$ cat src/rtl/uart_pkg.sv
// Shared UART definitions: FSM state encoding, parity selects, legal prescale
// ratios and small helpers used by both the RX and TX paths.
package uart_pkg;

  localparam logic [2:0] ST_IDLE   = 3'd0;
  localparam logic [2:0] ST_START  = 3'd1;
  localparam logic [2:0] ST_DATA   = 3'd2;
  localparam logic [2:0] ST_PARITY = 3'd3;
  localparam logic [2:0] ST_STOP   = 3'd4;

  localparam logic PAR_EVEN = 1'b0;
  localparam logic PAR_ODD  = 1'b1;

  localparam logic [5:0] PRESCALE_8  = 6'd8;
  localparam logic [5:0] PRESCALE_16 = 6'd16;
  localparam logic [5:0] PRESCALE_32 = 6'd32;

  typedef struct packed {
    logic [5:0] prescale;
    logic       par_en;
    logic       par_typ;
  } rx_cfg_t;

  // Unsupported ratios fall back to 8 so every mid-bit edge exists and a
  // frame always completes (with meaningless data).
  function automatic logic [5:0] legal_prescale(input logic [5:0] p);
    case (p)
      PRESCALE_8, PRESCALE_16, PRESCALE_32: return p;
      default:                              return PRESCALE_8;
    endcase
  endfunction

  function automatic logic majority3(input logic a, input logic b, input logic c);
    return (a & b) | (a & c) | (b & c);
  endfunction

endpackage

$ cat src/rtl/uart_rx_sampler.sv
// Per-bit oversampling: edge counter, three mid-bit samples and the
// registered 2-of-3 vote handed to the receive FSM.
module uart_rx_sampler
  import uart_pkg::*;
(
  input  logic       CLK,
  input  logic       Reset,
  input  logic       run,
  input  logic       RX_IN,
  input  logic [5:0] prescale,
  output logic [5:0] edge_cnt,
  output logic       bit_done,
  output logic       sample_valid,
  output logic       sample_bit
);

  logic [5:0] half;
  logic       s_early;
  logic       s_mid;

  assign half     = prescale >> 1;
  assign bit_done = (edge_cnt == prescale - 6'd1);

  always_ff @(posedge CLK) begin
    if (Reset) begin
      edge_cnt     <= '0;
      s_early      <= 1'b1;
      s_mid        <= 1'b1;
      sample_valid <= 1'b0;
      sample_bit   <= 1'b1;
    end else begin
      sample_valid <= 1'b0;

      if (!run || bit_done)
        edge_cnt <= '0;
      else
        edge_cnt <= edge_cnt + 6'd1;

      if (edge_cnt == half - 6'd1)
        s_early <= RX_IN;
      if (edge_cnt == half)
        s_mid <= RX_IN;
      // Third sample is the live line; the vote is visible one cycle later.
      if (edge_cnt == half + 6'd1) begin
        sample_valid <= 1'b1;
        sample_bit   <= majority3(s_early, s_mid, RX_IN);
      end
    end
  end

endmodule

$ cat src/rtl/uart_rx.sv
// UART receiver: start qualification, LSB-first deserialisation, optional
// parity and stop check, registered one-cycle result pulses.
//
// state  | meaning
// IDLE   | line idle, waiting for a falling edge; config latched on exit
// START  | qualifying the start bit, a voted 1 is a glitch
// DATA   | shifting in width data bits, LSB first
// PARITY | comparing the parity bit, mismatch is remembered for the frame
// STOP   | stop-bit vote decides Data_valid / Par_err / Stop_err
module uart_rx
  import uart_pkg::*;
#(
  parameter int width = 8
) (
  input  logic             CLK,
  input  logic             Reset,
  input  logic             RX_IN,
  input  logic [5:0]       Prescale,
  input  logic             PAR_EN,
  input  logic             PAR_TYP,
  output logic [width-1:0] P_DATA,
  output logic             Data_valid,
  output logic             Par_err,
  output logic             Stop_err
);

  localparam int BCW = (width > 1) ? $clog2(width) : 1;
  localparam logic [BCW-1:0] LAST_BIT = BCW'(width - 1);

  logic [2:0]       state;
  rx_cfg_t          cfg;
  logic [BCW-1:0]   bit_cnt;
  logic [width-1:0] shreg;
  logic             par_fail;
  logic             par_exp;
  logic             run;
  logic             abort;
  logic [5:0]       edge_cnt;
  logic             bit_done;
  logic             sample_valid;
  logic             sample_bit;

  uart_rx_sampler u_sampler (
    .CLK          (CLK),
    .Reset        (Reset),
    .run          (run),
    .RX_IN        (RX_IN),
    .prescale     (cfg.prescale),
    .edge_cnt     (edge_cnt),
    .bit_done     (bit_done),
    .sample_valid (sample_valid),
    .sample_bit   (sample_bit)
  );

  always_comb begin
    par_exp = (cfg.par_typ == PAR_ODD) ? ~^shreg : ^shreg;
  end

  // The sampler keeps counting only while a frame continues; leaving to IDLE
  // zeroes the edge counter so the next falling edge is edge 0.
  always_comb begin
    abort = (state != ST_IDLE) && (edge_cnt >= cfg.prescale);
    run   = 1'b1;
    case (state)
      ST_IDLE:  run = !RX_IN;
      ST_START: if (sample_valid && sample_bit) run = 1'b0;
      ST_STOP:  if (sample_valid) run = 1'b0;
      default:  ;
    endcase
    if (abort)
      run = 1'b0;
  end

  always_ff @(posedge CLK) begin
    if (Reset) begin
      state      <= ST_IDLE;
      cfg        <= '{prescale: PRESCALE_8, par_en: 1'b0, par_typ: PAR_EVEN};
      bit_cnt    <= '0;
      shreg      <= '0;
      par_fail   <= 1'b0;
      P_DATA     <= '0;
      Data_valid <= 1'b0;
      Par_err    <= 1'b0;
      Stop_err   <= 1'b0;
    end else begin
      Data_valid <= 1'b0;
      Par_err    <= 1'b0;
      Stop_err   <= 1'b0;

      if (abort) begin
        state <= ST_IDLE;
      end else begin
        case (state)
          ST_IDLE: begin
            if (!RX_IN) begin
              cfg      <= '{prescale: legal_prescale(Prescale), par_en: PAR_EN, par_typ: PAR_TYP};
              bit_cnt  <= '0;
              par_fail <= 1'b0;
              state    <= ST_START;
            end
          end

          ST_START: begin
            if (sample_valid && sample_bit)
              state <= ST_IDLE;
            else if (bit_done) begin
              bit_cnt <= '0;
              state   <= ST_DATA;
            end
          end

          ST_DATA: begin
            if (sample_valid)
              shreg <= {sample_bit, shreg[width-1:1]};
            if (bit_done) begin
              if (bit_cnt == LAST_BIT)
                state <= cfg.par_en ? ST_PARITY : ST_STOP;
              else
                bit_cnt <= bit_cnt + BCW'(1);
            end
          end

          ST_PARITY: begin
            if (sample_valid && (sample_bit != par_exp))
              par_fail <= 1'b1;
            if (bit_done)
              state <= ST_STOP;
          end

          ST_STOP: begin
            if (sample_valid) begin
              state <= ST_IDLE;
              if (!sample_bit)
                Stop_err <= 1'b1;
              else if (par_fail)
                Par_err <= 1'b1;
              else begin
                P_DATA     <= shreg;
                Data_valid <= 1'b1;
              end
            end
          end

          default: state <= ST_IDLE;
        endcase
      end
    end
  end

endmodule

$ cat config.mk
export PLATFORM = asap7
export DESIGN_NAME = uart_rx
export DESIGN_NICKNAME = d
export VERILOG_FILES = /design/src/rtl/uart_pkg.sv /design/src/rtl/uart_rx_sampler.sv /design/src/rtl/uart_rx.sv
export SDC_FILE = /design/constraint.sdc
export NUM_CORES = 1
export LEC_CHECK = 0
export ABC_AREA = 1
export BUFFER_PORTS_ARGS = -buffer_cell BUFx2_ASAP7_75t_R
export CAP_MARGIN = 20
export CELL_PAD_IN_SITES_DETAIL_PLACEMENT = 0
export CELL_PAD_IN_SITES_GLOBAL_PLACEMENT = 1
export CORE_MARGIN = 2.5
export CORE_UTILIZATION = 49
export CORNER = BC
export CTS_BUF_LIST = BUFx2_ASAP7_75t_R
export DETAILED_ROUTE_END_ITERATION = 16
export PLACE_DENSITY = 0.93
export SETUP_SLACK_MARGIN = 50.0
export SLEW_MARGIN = 10
export SYNTH_ARGS = -nofsm -noshare
export SYNTH_HDL_FRONTEND = slang
export SYNTH_HIERARCHICAL = 1
export SYNTH_MINIMUM_KEEP_SIZE = 0
export SYNTH_SLANG_ARGS = --single-unit
$ cat constraint.sdc
# times in ps, capacitances in fF
create_clock -name CLK -period 285 [get_ports CLK]
set_clock_uncertainty 20 [all_clocks]
set_input_delay 57 -clock CLK [delete_from_list [all_inputs] [get_ports CLK]]
set_output_delay 57 -clock CLK [all_outputs]
set_load 10 [all_outputs]
==> results by group, run 1 <==
Cells and area
  – Fin nets: 380
  – Fill cells: 434
  – Register Area: 12.0 sq um
  – Fin util: 58.1%
  – Share of cells above drive strength 1: 35.9%
  – Area growth from synthesis to layout: 12.9%
  – Multi-input gate area: 24.0 sq um
  – Antenna cell count: 0

Run status
  – Status: finished clean

Floorplan
  – Die Y: 14.0 microns
  – Row cnt: 32
  – Die Wd: 14.0 microns
  – Initial core utilization: 51.5%
  – Die ar.: 197 sq um
  – IO Pins: 22
  – Core area: 77.4 sq um

Worst setup path
  – CP bufs+invs: 2
  – Cell family with most CP delay: simple AND/OR/NAND/NOR gates
  – CP startpoint kind: register
  – CP required: 296 ps
  – Max incr delay on CP: 45 ps
  – Worst EP arrival: 269 ps
  – CP Cell Sequence: INVx2, NOR2x2, NAND2x2, NOR2x2, XNOR2x2, OAI21x1, NOR2x1, OAI21x1, AO221x1, NOR2x2, BUFx6f, NAND3x1, AOI21x1
  – Crit Path Max Fanout: 5
  – Crit-path slowest cell: DFFHQNx1
  – Cell repeated most along the worst path: NOR2x2
  – Critical Path Sink Type: register
  – Crit path kind: reg2reg

STA
  – RSZ-0062 raised after global routing: yes
  – Slew @ Worst Pin: 61.4 ps
  – Top achievable clock speed: 3870 MHz
  – Final setup TNS: 0 ps
  – Slew HR: 80.8%
  – Final Hold Viols: 0
  – Slew Viols, Final: 0
  – Tcrit/Tclk final: 90.7%
  – Final setup vio count: 0
  – Min cycle time layout: 258 ps

Global routing
  – Gr usage total: 4.20%
  – Number of global-route vias before repair: 2437
  – First-pass GRT wire length: 1.10 mm
  – Pin count of the biggest net entering global routing: 17
  – Total grt overflow: 0

Detailed routing
  – Antenna viol nets, final: 0
  – Pre-antenna DRT Iters: 2
  – Routed WL: 641 microns
  – DR vias/cell: 5.88
  – Avg WL per Cell: 1.48 microns
  – Vias: 2554
  – Detailed Route Iter0 Violations: 33
  – DRC: 0

Synth
  – Post-Syn Area: 39.9 sq um
  – Syn_area_per_cell: 0.123 sq um
  – Mapped Cells: 324
  – Yosys warns: 33

Pwr
  – Cell Pwr Density: 19300 nW/um^2
  – Peak supply drop: 5.89 mV
  – Leakage power: 29.7 nW

Place
  – Final estimated routing congestion in global placement: 0.525
  – Port buffer count: 21
  – DP Wirelength: 517 microns

CTS
  – Worst-Skew Late Latency: 42 ps
  – Post-cts hold buffer count: 0
  – Num CTS Buffers: 5
  – Number of clock sinks: 41
  – Root Driver: BUFx2
  – TritonCTS clock tree: built
  – Max Root-Sink Buffers: 2
  – H-tree depth: 2
  – CTS clock-pin slew for the worst setup and hold paths: 33 ps

Worst hold path
  – Hold/Removal Path Class: in2reg

Flow run
  – Max-cap violations: 0
worst register-to-register path: stages, from the launching register on:
cell,delay [ps]
DFFHQNx1,45
INVx2,17
NOR2x2,12
NAND2x2,11
NOR2x2,10
XNOR2x2,22
OAI21x1,10
NOR2x1,16
OAI21x1,10
AO221x1,26
NOR2x2,15
BUFx6f,16
NAND3x1,8
AOI21x1,9
layout make-up:
type                       count  area share (%)
inverter                      60            6.03
multi-input combinational    212            53.4
clock buffer                   5           0.810
clock inverter                 3           0.713
tap                           64            4.15
timing repair buffer          42            7.61
tie                            7           0.680
sequential                    41            26.6
per-layer routing:
layer	track usage (%)	up-vias	wire (microns)
M1	-	1113	-
M7	0	-	0
M4	2.01	15	60
M2	9.05	1341	251
M3	8.36	85	317
M6	0	0	0
M5	0.944	0	12
through the flow:
stage / worst slack [ps] / hold slack (ps) / instance area, sq um / cells / total power (W)
global placement: 20.1 / 20.6 / 42.9 / 411 / 0.000713
detailed placement: 14.7 / 20.0 / 42.9 / 411 / 0.000716
CTS: 26.6 / 6.52 / 44.3 / 427 / 0.000854
finish: 26.5 / 8.05 / 45.0 / 434 / 0.000868
global route: 17.9 / 5.32 / 45.0 / 434 / 0.000900
floorplan: 28.9 / 18.2 / 40.3 / 330 / 0.000687
what timing repair did:
action,CTS,global route
setup buffers,8,7
endpoints found under the setup margin,23,18
pin swaps,4,3
resized for setup,4,3
power by group:
part,internal (W),leakage [nW],switching [W]
clock network,0.0000338,0.478,0.0000873
registers,0.000263,6.67,0.0000221
logic,0.000214,22.5,0.000247
total,0.000511,29.7,0.000357
cells in the final DEF, fill, tap and decap left out, types with 8 or more instances in the layout:
cell type	count
DFFHQNx1	39
XNOR2x2	13
OA21x2	15
INVx1	54
BUFx3	20
XOR2x2	14
OA211x2	11
BUFx2	26
NAND2x1	36
AOI21x1	27
NOR2x1	23
OAI21x1	9
AO21x1	12
AND2x2	8
path summary, 6_finish.rpt:
check	start	depth (start not counted)	to	slack, ps
worst max-delay path	cfg[5]	13	bit_cnt[0]	27
worst min-delay path	PAR_EN	2	cfg[1]	8
worst max register to register	cfg[5]	13	bit_cnt[0]	27
worst min register to register	par_fail	1	Par_err	22
flip-flops by register name, summed over array words and instances (netlist names):
signal	cells
Data_valid	1
P_DATA	8
Par_err	1
Stop_err	1
bit_cnt	3
cfg	5
par_fail	1
shreg	8
state	3
u_sampler/edge_cnt	6
u_sampler/s_early	1
u_sampler/s_mid	1
u_sampler/sample_bit	1
u_sampler/sample_valid	1
No activity file was read; power rests on OpenSTA's default activity.
==> run 2: changes to the inputs <==
--- a/config.mk
+++ b/config.mk
@@ -10,6 +10,7 @@
 export CAP_MARGIN = 20
 export CELL_PAD_IN_SITES_DETAIL_PLACEMENT = 0
 export CELL_PAD_IN_SITES_GLOBAL_PLACEMENT = 1
+export CORE_ASPECT_RATIO = 1.4
 export CORE_MARGIN = 2.5
 export CORE_UTILIZATION = 49
 export CORNER = BC
==> run 2 against run 1 <==
  * Wire length up 2.8%
  * Power down 4.1%
  * Core utilization down 0.58 points
  * Sequential share of layout area up 0.23 points
  * Die area up 0.65%
  * Worst hold slack better by 1.0 ps
  * Worst setup slack better by 2.6 ps
  * Register-to-register slack better by 3 ps
  * First-iteration DRC count up 15%
  * Critical endpoint unchanged
  * Largest cell class unchanged
==> results by group, run 2 (same netlist as run 1, synthesis figures left out) <==
Worst setup path
  – CP required: 295 ps
  – Crit path kind: reg2reg
  – Crit Path Max Fanout: 6
  – Crit path launch: cfg[5]
  – Reg2reg path depth: 12
  – Worst EP arrival: 266 ps
  – FF-to-FF End: bit_cnt[0]
  – R2r setup slk: 29 ps
  – CP startpoint kind: register
  – CP Capture Point: bit_cnt[0]
  – Critical Path Sink Type: register
  – Worst R2R Start: cfg[5]

STA
  – Slew Viols, Final: 0
  – Final Hold Viols: 0
  – Final setup vio count: 0
  – Min cycle time layout: 256 ps
  – Slew HR: 80.2%
  – Top achievable clock speed: 3910 MHz
  – Tcrit/Tclk final: 89.8%
  – RSZ-0062 raised after global routing: yes
  – Slew @ Worst Pin: 63.4 ps
  – Worst hold slack: 9.05 ps
  – Final setup TNS: 0 ps

Run status
  – Status: finished clean

Floorplan
  – Die Y: 15.7 microns
  – Die Wd: 12.6 microns
  – Die ar.: 198 sq um
  – Core area: 77.6 sq um
  – Initial core utilization: 51.4%
  – Row cnt: 38
  – IO Pins: 22

Detailed routing
  – DR WL M3: 378 microns
  – WL M4: 30 microns
  – DR vias/cell: 5.85
  – Avg WL per Cell: 1.50 microns
  – Vias: 2570
  – Antenna viol nets, final: 0
  – Pre-antenna DRT Iters: 4
  – WL M2: 225 microns
  – Routed WL: 659 microns
  – Detailed Route Iter0 Violations: 38
  – DRC: 0

Cells and area
  – Largest regs: P_DATA: 8 flops, shreg: 8 flops, u_sampler/edge_cnt: 6 flops
  – Most common cell after layout, fill and taps aside: INVx1
  – Fin nets: 374
  – Commonest cells after routing, fill and taps aside: 53 x INVx1, 39 x DFFHQNx1, 36 x NAND2x1
  – Antenna cell count: 0
  – Fill cells: 411
  – Finished Layout Cells: 439
  – Share of cells above drive strength 1: 35.0%
  – Area growth from synthesis to layout: 11.9%

Global routing
  – Gr usage total: 4.23%
  – Number of global-route vias before repair: 2481
  – Total grt overflow: 0
  – First-pass GRT wire length: 1.11 mm
  – Pin count of the biggest net entering global routing: 17

CTS
  – CTS clock-pin slew for the worst setup and hold paths: 27 ps
  – Number of clock sinks: 41
  – Num CTS Buffers: 5
  – Max Root-Sink Buffers: 2
  – TritonCTS clock tree: built
  – Root Driver: BUFx2
  – H-tree depth: 2
  – Post-cts hold buffer count: 0
  – Worst-Skew Late Latency: 41 ps

Pwr
  – Cell Pwr Density: 18700 nW/um^2
  – Leakage power: 28.8 nW
  – Peak supply drop: 5.09 mV

Place
  – Dpl cells: 423
  – DP Wirelength: 528 microns
  – Port buffer count: 21
  – Final estimated routing congestion in global placement: 0.538

Worst hold path
  – Hold/Removal Path Class: in2reg

Flow run
  – Max-cap violations: 0
run 2: where the power goes:
group | switching, W | total, W | internal [W]
logic | 0.000242 | 0.000443 | 0.000201
registers | 0.0000263 | 0.000290 | 0.000264
clock network | 0.0000719 | 0.0000989 | 0.0000270
run 2: what timing repair did:
item,CTS,global route
pin swaps,1,6
setup buffers,5,4
endpoints found under the setup margin,20,17
gates resized for setup,2,7
run 2: worst min path at each step:
stage                     slack (ps)  depth (start not counted)  endpoint     start
after floorplan                   18                          1   Par_err  par_fail
final                              9                          2    cfg[1]    PAR_EN
after CTS                          7                          2    cfg[1]    PAR_EN
after global routing               6                          2    cfg[1]    PAR_EN
after detailed placement          21                          1   Par_err  par_fail
after global placement            20                          1   Par_err  par_fail
run 2: layer usage:
layer	global-route usage [%]	vias to the layer above	share of wire, %
M7	0	-	0
M6	0	0	0
M5	1.60	0	3.8
M4	1.34	23	4.6
M3	9.92	69	57
M2	7.41	1379	34
M1	-	1099	-
run 2: worst max-delay path, stage by stage (launching register included):
cell and delay, ps:
DFFHQNx1 44, INVx2 17, NOR2x2 13, NAND2x2 11, NOR2x2 10, OA21x2 18, OAI21x1 12, NOR2x1 16
NAND2x1 10, AO221x1 26, NOR2x2 16, AO21x1 21, AOI21x1 9
run 2: area by class of cell:
cell class              count  area (sq um)  share of cell area, %
clock buffers               5         0.365                  0.817
clock inverters             2         0.131                  0.294
inverters                  60          2.73                   6.11
multi-input cells         212          24.0                   53.8
flip-flops and latches     41          12.0                   26.9
well taps                  76          2.22                   4.97
tie cells                   7         0.306                  0.686
repair buffers             36          2.87                   6.44
run 2: through the flow:
stage          power (W)  util, %  area (sq um)  setup WS, ps
2_1_floorplan   0.000687        -          40.3          28.9
3_3_place_gp    0.000712     55.7          43.2          20.9
3_5_place_dp    0.000716     55.7          43.2          16.7
4_1_cts         0.000820     56.9          44.2          28.7
5_1_grt         0.000863     57.5          44.6          18.6
6_report        0.000832     57.5          44.6          29.1
==> run 3: changes to the inputs <==
--- a/config.mk
+++ b/config.mk
@@ -5,7 +5,6 @@
 export SDC_FILE = /design/constraint.sdc
 export NUM_CORES = 1
 export LEC_CHECK = 0
-export ABC_AREA = 1
 export BUFFER_PORTS_ARGS = -buffer_cell BUFx2_ASAP7_75t_R
 export CAP_MARGIN = 20
 export CELL_PAD_IN_SITES_DETAIL_PLACEMENT = 0
@@ -17,7 +16,7 @@
 export CTS_BUF_LIST = BUFx2_ASAP7_75t_R
 export DETAILED_ROUTE_END_ITERATION = 16
 export PLACE_DENSITY = 0.93
-export SETUP_SLACK_MARGIN = 50.0
+export SETUP_SLACK_MARGIN = 20.0
 export SLEW_MARGIN = 10
 export SYNTH_ARGS = -nofsm -noshare
 export SYNTH_HDL_FRONTEND = slang
==> run 3 against run 2 <==
  * Non-clock buffer count is 6 higher
  * Sequential cell count is the same
  * Worst setup slack worse by 18 ps
  * Final cell count grew 0.46%
  * Count of clock-buffer cells in the layout unchanged
  * Via count grew 3.4%
  * Critical path depth is 2 lower
  * Sequential power down 6%
  * Wire length is 1.4% higher
  * First-iteration DRC count rose by 120%
  * Synthesized cell count shrank 2.8%
  * Highest routed layer unchanged
==> results by group, run 3 <==
CTS
  – H-tree depth: 2
  – CTS clock-pin slew for the worst setup and hold paths: 32 ps
  – Post-cts hold buffer count: 0
  – Number of clock sinks: 41
  – Num CTS Buffers: 5
  – TritonCTS clock tree: built
  – Root Driver: BUFx2
  – Max Root-Sink Buffers: 2
  – Worst-Skew Late Latency: 42 ps

Global routing
  – M3 Resource Use GR: 9.37%
  – Global routing's busiest layer: M3
  – First-pass GRT wire length: 1.10 mm
  – Total grt overflow: 0
  – Gr usage total: 4.14%
  – M2 Use GR: 7.73%
  – Number of global-route vias before repair: 2550
  – Pin count of the biggest net entering global routing: 22
  – GR M4 Demand/Resource: 1.15%

Synth
  – Synth async-reset ratio: 0%
  – Synth top area share: 30.4%
  – Seq/Total Area, Yosys: 30.4%
  – Library cells used by synthesis: 44
  – Post-Syn Area: 39.3 sq um
  – Syn_area_per_cell: 0.125 sq um
  – Top cells by count, synth: 53 x INVx1, 41 x DFFHQNx1, 30 x NAND2x1
  – Cell accounting for the most synthesized area: DFFHQNx1
  – Mapped Cells: 315
  – FF+latch count, synth: 41
  – Top-count cell post-synth: INVx1
  – Top_reg_cell synth: DFFHQNx1
  – Synth top area cells: DFFHQNx1 30%, XNOR2x2 9.0%, NAND2x1 6.7%, OA211x2 6.5%, INVx1 5.9%
  – Yosys warns: 33

STA
  – Slew @ Worst Pin: 101 ps
  – RSZ-0062 raised after global routing: yes
  – Top achievable clock speed: 3660 MHz
  – Slew Viols, Final: 0
  – Min cycle time layout: 274 ps
  – Slew HR: 68.5%
  – Tcrit/Tclk final: 96.0%
  – Final Hold Viols: 0
  – Final setup vio count: 0

Worst setup path
  – CP required: 298 ps
  – CP startpoint kind: register
  – Reg2reg path depth: 10
  – Critical Path Sink Type: register
  – Worst EP arrival: 287 ps
  – Crit Path Max Fanout: 3
  – Crit path kind: reg2reg

Detailed routing
  – DR vias/cell: 6.02
  – Routed WL: 668 microns
  – WL M4: 21 microns
  – Pre-antenna DRT Iters: 3
  – DR WL M3: 365 microns
  – DRC: 0
  – Vias: 2657
  – Detailed Route Iter0 Violations: 85
  – WL M2: 251 microns
  – Avg WL per Cell: 1.51 microns
  – Antenna viol nets, final: 0

Floorplan
  – Die Y: 15.6 microns
  – Initial core utilization: 51.1%
  – IO Pins: 22
  – Die Wd: 12.6 microns
  – Die ar.: 196 sq um
  – Core area: 77.0 sq um
  – Row cnt: 38

Place
  – Final estimated routing congestion in global placement: 0.530
  – Port buffer count: 21
  – Area after DPL: 43.2 sq um
  – DP Wirelength: 527 microns

Cells and area
  – Antenna cell count: 0
  – Commonest cells after routing, fill and taps aside: 50 x INVx1, 41 x DFFHQNx1, 30 x NAND2x1
  – Register Area: 12.0 sq um
  – Fill cells: 428
  – Multi-input gate area: 22.9 sq um
  – Post-route cell area: 44.4 sq um
  – Most common cell after layout, fill and taps aside: INVx1
  – Share of cells above drive strength 1: 38.6%
  – Fin nets: 375
  – Area growth from synthesis to layout: 12.9%
  – Fin util: 57.6%
  – Largest regs: P_DATA: 8 flops, shreg: 8 flops, u_sampler/edge_cnt: 6 flops

Run status
  – Status: finished clean

Worst hold path
  – WHS Path Cells: 2
  – Hold/Removal Path Class: in2reg

Pwr
  – Cell Pwr Density: 14900 nW/um^2
  – Leakage power: 29.4 nW
  – Peak supply drop: 3.77 mV

Flow run
  – Max-cap violations: 0
## run 3: cell types whose count changed in the layout (fill, tap and decap cells not counted), sizes merged, moves of 6 or more
cell,delta
AOI21,-22
NAND2,-10
NOR2,-18
TIELO,+13
OR3,+9
BUF,+6
AND4,+10
OAI21,-8
XNOR2,+10
OA211,+11
XOR2,-10
## run 3: timing repair
item / 4_1_cts / 5_1_grt
cloned: 0 / 0
setup buffers: 3 / 3
pin swaps: 0 / 6
resized for setup: 2 / 1
endpoints found under the setup margin: 4 / 4
## run 3: final cells by class
class	instances	share of cell area, %
clock buffers	5	0.821
repair buffers	42	7.65
inverters	54	5.45
multi-input cells	200	51.6
flip-flops and latches	41	26.9
clock inverters	3	0.591
tie cells	20	1.97
well taps	76	4.99
## run 3: kinds of logic after synthesis
kind of cell / after synthesis / share of synthesized area [%]
other: 1 / 0.111
buffers and inverters: 73 / 11.3
xor gates and xnor gates: 29 / 11.9
DFF: 41 / 30.4
and+or+nand+nor: 103 / 24.8
adders and majority gates: 1 / 0.334
AOI/OAI and AO/OA: 67 / 21.2
## run 3: layer usage
metal | part of all wire, % | up-vias
M7 | 0 | -
M6 | 0 | 0
M5 | 4.3 | 0
M4 | 3.1 | 17
M3 | 55 | 69
M2 | 38 | 1431
M1 | - | 1140
## run 3: path summary, 6_finish.rpt
kind                endpoint  slack [ps]  startpoint
setup / recovery  bit_cnt[2]          11      cfg[6]
setup reg to reg  bit_cnt[2]          11      cfg[6]
hold / removal    bit_cnt[1]          12       Reset
hold reg to reg   Data_valid          19    par_fail
## run 3: stage by stage
step / power (W) / std cells / hold WS [ps] / worst slack [ps] / setup TNS (ps)
after floorplan: 0.000533 / 334 / 15.4 / -15.8 / -29.8
after CTS: 0.000647 / 438 / 10.8 / 13.6 / 0
after global placement: 0.000535 / 427 / 18.1 / 9.39 / 0
after global routing: 0.000682 / 441 / 9.87 / 5.06 / 0
final: 0.000660 / 441 / 12.4 / 11.5 / 0
after detailed placement: 0.000539 / 427 / 18.8 / 5.55 / 0
## run 3: power by group
part / switching, W / internal, W / total [W] / leakage [nW]
combinational: 0.000129 / 0.000143 / 0.000272 / 22.4
clock: 0.0000823 / 0.0000317 / 0.000114 / 0.413
sequential: 0.0000280 / 0.000246 / 0.000274 / 6.58
## run 3: critical path, stage by stage (launching register included)
cell,delay [ps]
DFFHQNx1,46
INVx2,9
OR5x1,32
XNOR2x2,19
OR4x1,24
AO21x2,21
INVx2,9
AO211x2,21
OA211x2,23
AND4x1,24
OA221x2,16
